## config.mk

```make
export PLATFORM = ihp-sg13g2
export DESIGN_NAME = fp_regfile_sb
export DESIGN_NICKNAME = d
export VERILOG_FILES = /design/src/rtl/fp_rf_pkg.sv /design/src/rtl/fp_regfile_sb_scoreboard.sv /design/src/rtl/fp_regfile_sb.sv
export SDC_FILE = /design/constraint.sdc
export NUM_CORES = 2
export LEC_CHECK = 0
export BUFFER_PORTS_ARGS = -buffer_cell sg13g2_buf_2
export CAP_MARGIN = 20
export CORE_ASPECT_RATIO = 1.4
export CORE_MARGIN = 22
export CORE_UTILIZATION = 51
export CTS_BUF_LIST = sg13g2_buf_16
export DETAILED_ROUTE_END_ITERATION = 12
export GPL_TIMING_DRIVEN = 0
export PLACE_DENSITY = 0.67
export SLEW_MARGIN = 0
export SYNTH_ARGS = -nofsm -noshare
export SYNTH_HDL_FRONTEND = slang
export SYNTH_SLANG_ARGS = --single-unit
```

## constraint.sdc

```tcl
create_clock -name clk -period 2.5 [get_ports clk]
set_input_delay 0.5 -clock clk [delete_from_list [all_inputs] [get_ports clk]]
set_output_delay 0.5 -clock clk [all_outputs]
set_load 0.02 [all_outputs]
```

## src/rtl/fp_rf_pkg.sv

```systemverilog
// Shared constants, access-width enum and pair-index helper for the FP register file.
package fp_rf_pkg;
   localparam int DEF_DATA_W   = 32;
   localparam int DEF_NUM_REGS = 32;
   localparam int MAX_AW       = 16;

   typedef enum logic {ACC_SGL = 1'b0, ACC_DBL = 1'b1} acc_t;

   // Index of the low (hi=0) or high (hi=1) register of the pair containing addr.
   function automatic logic [MAX_AW-1:0] pair_idx(input logic [MAX_AW-1:0] addr, input logic hi);
      return (addr & ~MAX_AW'(1)) | MAX_AW'(hi);
   endfunction
endpackage

```

## src/rtl/fp_regfile_sb_scoreboard.sv

```systemverilog
// Busy-bit scoreboard: issue acceptance, per-port source readiness, set-over-clear priority.
module fp_scoreboard
   import fp_rf_pkg::*;
#(
   parameter  int NUM_REGS  = DEF_NUM_REGS,
   parameter  int NUM_RD    = 2,
   parameter  int ZERO_HARD = 1,
   localparam int AW        = $clog2(NUM_REGS)
) (
   input  logic                 clk,
   input  logic                 rst_n,
   input  logic [NUM_REGS-1:0]  clrMask,
   input  logic                 issEn,
   input  logic [AW-1:0]        issAddr,
   input  logic                 issDbl,
   input  logic [NUM_RD*AW-1:0] rdAddr,
   input  logic [NUM_RD-1:0]    rdDbl,
   output logic                 issOk,
   output logic                 issIllegal,
   output logic [NUM_RD-1:0]    rdReady
);
   logic [NUM_REGS-1:0] busy;
   logic [NUM_REGS-1:0] busyEff;
   logic [NUM_REGS-1:0] destMask;
   acc_t                issAcc;

   always_comb begin
      issAcc     = issDbl ? ACC_DBL : ACC_SGL;
      busyEff    = busy & ~clrMask;
      issIllegal = issEn && (issAcc == ACC_DBL) && issAddr[0];
      destMask   = '0;
      if (issEn && !issIllegal) begin
         destMask[issAddr] = 1'b1;
         if (issAcc == ACC_DBL)
            destMask[AW'(pair_idx(MAX_AW'(issAddr), 1'b1))] = 1'b1;
      end
      if (ZERO_HARD != 0)
         destMask[0] = 1'b0;
      issOk = issEn && !issIllegal && ((destMask & busyEff) == '0);
   end

   // Clear is applied first, then the accepted reservation ORed on top, so set wins.
   always_ff @(posedge clk or negedge rst_n) begin
      if (!rst_n)
         busy <= '0;
      else
         busy <= busyEff | (issOk ? destMask : '0);
   end

   for (genvar k = 0; k < NUM_RD; k++) begin : gRd
      logic [AW-1:0]       addr;
      logic [NUM_REGS-1:0] srcMask;
      logic                ready;
      acc_t                acc;

      always_comb begin
         addr    = rdAddr[k*AW +: AW];
         acc     = rdDbl[k] ? ACC_DBL : ACC_SGL;
         srcMask = '0;
         srcMask[addr] = 1'b1;
         if (acc == ACC_DBL)
            srcMask[AW'(pair_idx(MAX_AW'(addr), 1'b1))] = 1'b1;
         ready = !((acc == ACC_DBL) && addr[0]) && ((srcMask & busyEff) == '0);
      end

      assign rdReady[k] = ready;
   end
endmodule

```

## src/rtl/fp_regfile_sb.sv

```systemverilog
// FP register file with write-to-read bypass, single/double access and an issue scoreboard.
module fp_regfile_sb
   import fp_rf_pkg::*;
#(
   parameter  int DATA_W    = DEF_DATA_W,
   parameter  int NUM_REGS  = DEF_NUM_REGS,
   parameter  int NUM_RD    = 2,
   parameter  int ZERO_HARD = 1,
   localparam int AW        = $clog2(NUM_REGS)
) (
   input  logic                       clk,
   input  logic                       rst_n,
   input  logic [NUM_RD*AW-1:0]       rd_addr,
   input  logic [NUM_RD-1:0]          rd_dbl,
   output logic [NUM_RD*2*DATA_W-1:0] rd_data,
   output logic [NUM_RD-1:0]          rd_ready,
   input  logic                       wr_en,
   input  logic [AW-1:0]              wr_addr,
   input  logic                       wr_dbl,
   input  logic [2*DATA_W-1:0]        wr_data,
   input  logic                       iss_en,
   input  logic [AW-1:0]              iss_addr,
   input  logic                       iss_dbl,
   output logic                       iss_ok,
   output logic                       err
);
   logic [DATA_W-1:0]   regs [NUM_REGS];
   logic [NUM_REGS-1:0] wrMask;
   logic [AW-1:0]       wrHi;
   logic                wrIllegal;
   logic                issIllegal;
   logic                errQ;
   acc_t                wrAcc;

   always_comb begin
      wrAcc     = wr_dbl ? ACC_DBL : ACC_SGL;
      wrIllegal = wr_en && (wrAcc == ACC_DBL) && wr_addr[0];
      wrHi      = AW'(pair_idx(MAX_AW'(wr_addr), 1'b1));
      wrMask    = '0;
      if (wr_en && !wrIllegal) begin
         wrMask[wr_addr] = 1'b1;
         if (wrAcc == ACC_DBL)
            wrMask[wrHi] = 1'b1;
      end
      if (ZERO_HARD != 0)
         wrMask[0] = 1'b0;
   end

   always_ff @(posedge clk or negedge rst_n) begin
      if (!rst_n) begin
         for (int unsigned r = 0; r < NUM_REGS; r++)
            regs[AW'(r)] <= '0;
         errQ <= 1'b0;
      end else begin
         for (int unsigned r = 0; r < NUM_REGS; r++)
            if (wrMask[AW'(r)])
               regs[AW'(r)] <= (AW'(r) == wr_addr) ? wr_data[DATA_W-1:0] : wr_data[2*DATA_W-1:DATA_W];
         errQ <= wrIllegal || issIllegal;
      end
   end

   assign err = errQ;

   // Bypassed view of one register: the in-flight writeback half overrides the stored value.
   function automatic logic [DATA_W-1:0] readVal(input logic [AW-1:0] idx);
      if ((ZERO_HARD != 0) && (idx == '0))
         return '0;
      if (wrMask[idx])
         return (idx == wr_addr) ? wr_data[DATA_W-1:0] : wr_data[2*DATA_W-1:DATA_W];
      return regs[idx];
   endfunction

   for (genvar k = 0; k < NUM_RD; k++) begin : gRd
      logic [AW-1:0]       addr;
      logic [AW-1:0]       addrHi;
      logic [2*DATA_W-1:0] portData;
      acc_t                acc;

      always_comb begin
         addr     = rd_addr[k*AW +: AW];
         addrHi   = AW'(pair_idx(MAX_AW'(addr), 1'b1));
         acc      = rd_dbl[k] ? ACC_DBL : ACC_SGL;
         portData = '0;
         if (acc == ACC_SGL)
            portData[DATA_W-1:0] = readVal(addr);
         else if (!addr[0])
            portData = {readVal(addrHi), readVal(addr)};
      end

      assign rd_data[k*2*DATA_W +: 2*DATA_W] = portData;
   end

   fp_scoreboard #(
      .NUM_REGS  (NUM_REGS),
      .NUM_RD    (NUM_RD),
      .ZERO_HARD (ZERO_HARD)
   ) uScoreboard (
      .clk        (clk),
      .rst_n      (rst_n),
      .clrMask    (wrMask),
      .issEn      (iss_en),
      .issAddr    (iss_addr),
      .issDbl     (iss_dbl),
      .rdAddr     (rd_addr),
      .rdDbl      (rd_dbl),
      .issOk      (iss_ok),
      .issIllegal (issIllegal),
      .rdReady    (rd_ready)
   );
endmodule

```

==> out/summary.txt <==
Final Hold Viols: 0
CTS Buffer Depth: 4
Worst-path clk slew: 0.02 ns
Drt pass-1 iters: 13
Register area: 0.0502 mm2
Seq/Total Area, Yosys: 37.3%
RR Startpoint: uScoreboard.busy[25]
DR vias: 90500
Reg2reg path depth: 11
Remaining DRCs: 0
Setup Total Neg Slack: -68.48 ns
Routed len/inst: 75.5 um
Drt initial violations: 17600
Most common cell after layout, fill and taps aside: buf_1
Slew margin rel.: 68.0%
Mapped Nets: 7973
Slew @ Worst Pin: 0.802 ns
Multi-input gate area in the final layout: 0.0724 mm2
Routed WL: 714000 um
Setup WS post-layout: -0.562 ns
Tcrit/Tclk final: 122%
Post-Place Cells: 9004
First-pass GRT wire length: 881000 um
Max Slew Vio Count: 0
Die height: 652 um
Critical path type: in -> out
Cell depth of the worst hold path: 3
Hold Path End: err
Post-synthesis cell type count: 36
H-tree Lvls: 5
Num rows: 160
PortBufs: 137
Core footprint: 0.262 mm2
Worst path required time: 2.00 ns
Antenna violations before repair: 4
Yosys warning count: 1
Root Buffer: buf_16
R2R Setup Slk: 0.86 ns
Power Dens Cells: 350 mW/mm2
Fin Clk Skew: 0.00439 ns
Max FO, Critical Path: 4
Hpwl dp: 552000 um
Later-pin clock latency in the skew report: 0.45 ns
Post-route cell area: 0.169 mm2
Mean Syn Cell Area: 17.1 um2
Vias in the first global route: 75000
DP Area: 0.143 mm2
Status: complete, but fails checks
Share of cells above drive strength 1: 16.5%
Fillers: 11900
Hold Path Origin: iss_en
Routed Antenna Nets: 0
Remaining Overflow, GRT: 0
Die area: 0.312 mm2
End of the worst register-to-register path: uScoreboard.busy[16]
I/O pins: 224
Critical path launch point type: input pin
TritonCTS buffer count: 177
Final setup violation count: 387
Arrival @ worst endpoint: 2.56 ns
Die X: 478 um
Top cell type's share of synthesized area: 37.3%
CTS tree: built
Commonest non-fill, non-tap cells in the layout: 1745 x buf_1, 1024 x dfrbpq_1, 1023 x mux2_1
Initial core utilization: 51.3%
CTS hold repair buffers: 0
#FFs+latches synth: 1024
Tap Count: 0
Top post-synthesis cells by area: dfrbpq_1 37%, mux2_1 14%, mux4_1 14%, buf_1 5.8%, o21ai_1 5.4%
Final worst path period need: 3.06 ns
HP Class: in -> reg
CP Capture Type: primary output
Count of non-filler cells in the finished layout: 9459
Cell count after synthesis: 7881
Max IR drop VDD: 11.0 mV
Top FF cell, synth: dfrbpq_1
Clk sink count: 1024
Placer Congestion: 0.708
P_leak: 7520 nW
Failing checks: max-fanout violations, negative setup slack
Largest net degree at the start of global routing: 17
All-layer global routing usage: 27.8%
Max-fanout violation count: 3
Vias per cell: 9.57
Final nets: 9543
Max Fclk: 0.327 GHz
Worst setup path start: rd_addr[9]
Synth-to-Final Area Change: 25.3%
RSZ-0062 raised after global routing: yes
Post-Syn Area: 0.135 mm2
Biggest area consumer among synthesized cells: dfrbpq_1
Maxcap violations: 0
[what timing repair did]
action,CTS,global route
cloned,0,0
setup buffers,196,106
gates resized for setup,1628,382
pin swaps,166,177
setup endpoints to repair,214,189
[report_power, final]
group / internal (mW) / switching, mW
sequential: 26.6 / 1.18
clock: 10.3 / 5.82
combinational: 6.72 / 8.35
total: 43.6 / 15.4
[routing by layer]
layer	vias up	GRT usage, %	part of all wire (%)	routed length, um
Metal1	32300	-	-	-
Metal2	41400	53.1	31	224000
Metal3	12500	38.0	35	249000
Metal4	4350	21.1	28	197000
Metal5	-	2.48	6.2	44500
[stage by stage]
stage | utilization (%) | hold slack [ns] | setup WS [ns] | power (mW)
finish | 64.3 | 0.272 | -0.562 | 59.0
global placement | 51.8 | 0.305 | -11.49 | 40.7
CTS | 62.6 | 0.147 | -0.325 | 56.9
floorplan | - | 0.271 | 0.141 | 35.6
detailed placement | 54.5 | 0.310 | -2.47 | 40.4
global route | 64.3 | 0.134 | -0.534 | 59.4
[synth_stat cells (24+ instances only)]
cell,instances
nand2_1,692
inv_1,28
and2_1,231
buf_2,290
nand2b_1,88
a221oi_1,157
nand4_1,75
buf_8,24
dfrbpq_1,1024
nor4_1,38
buf_4,107
a21oi_1,682
mux2_1,1029
a22oi_1,142
nor2_1,219
buf_1,1083
mux4_1,479
nand3_1,105
o21ai_1,808
nor2b_1,464
nor3_1,53
[layout make-up]
type	instances	share of cell area, %
multi-input combinational	5315	42.9
timing repair buffer	1415	12.4
antenna	10	0.0323
inverter	31	0.120
sequential	1024	29.7
clock buffer	177	4.76
buffer	1487	10.1
[worst max-delay path, stage by stage]
cell      delay, ns
buf_2          0.06
buf_4          0.08
and2_2         0.12
and2_1         0.10
buf_4          0.13
and2_1         0.12
buf_8          0.10
buf_8          0.10
a22oi_1        0.14
nand4_1        0.33
a221oi_1       0.32
a221oi_1       0.26
buf_2          0.18
[cells by family (layout without fill, tap and decap cells)]
logic type,Yosys count,in the layout,share of synthesized area [%]
compound gates,1796,1796,12.9
xor+xnor,12,12,0.129
buf+inv,1542,3110,9.73
flops,1024,1024,37.3
mux,1508,1508,27.4
other cells,0,10,0
simple gates,1999,1999,12.5
[registers in the layout, indices dropped and copies added (netlist names)]
signal and cells:
uScoreboard.busy 31, err 1, regs 992
[worst max-delay path by stage]
| stage | depth (start not counted) | slack, ns | end |
|---|---|---|---|
| floorplan | 8 | 0.14 | rd_data[10] |
| global placement | 1 | -11.49 | regs[705] |
| detailed placement | 15 | -2.47 | rd_data[99] |
| CTS | 14 | -0.33 | rd_data[81] |
| global route | 14 | -0.53 | rd_data[81] |
| finish | 13 | -0.56 | rd_data[66] |
Note: power is estimated with default switching activity, not from simulation.
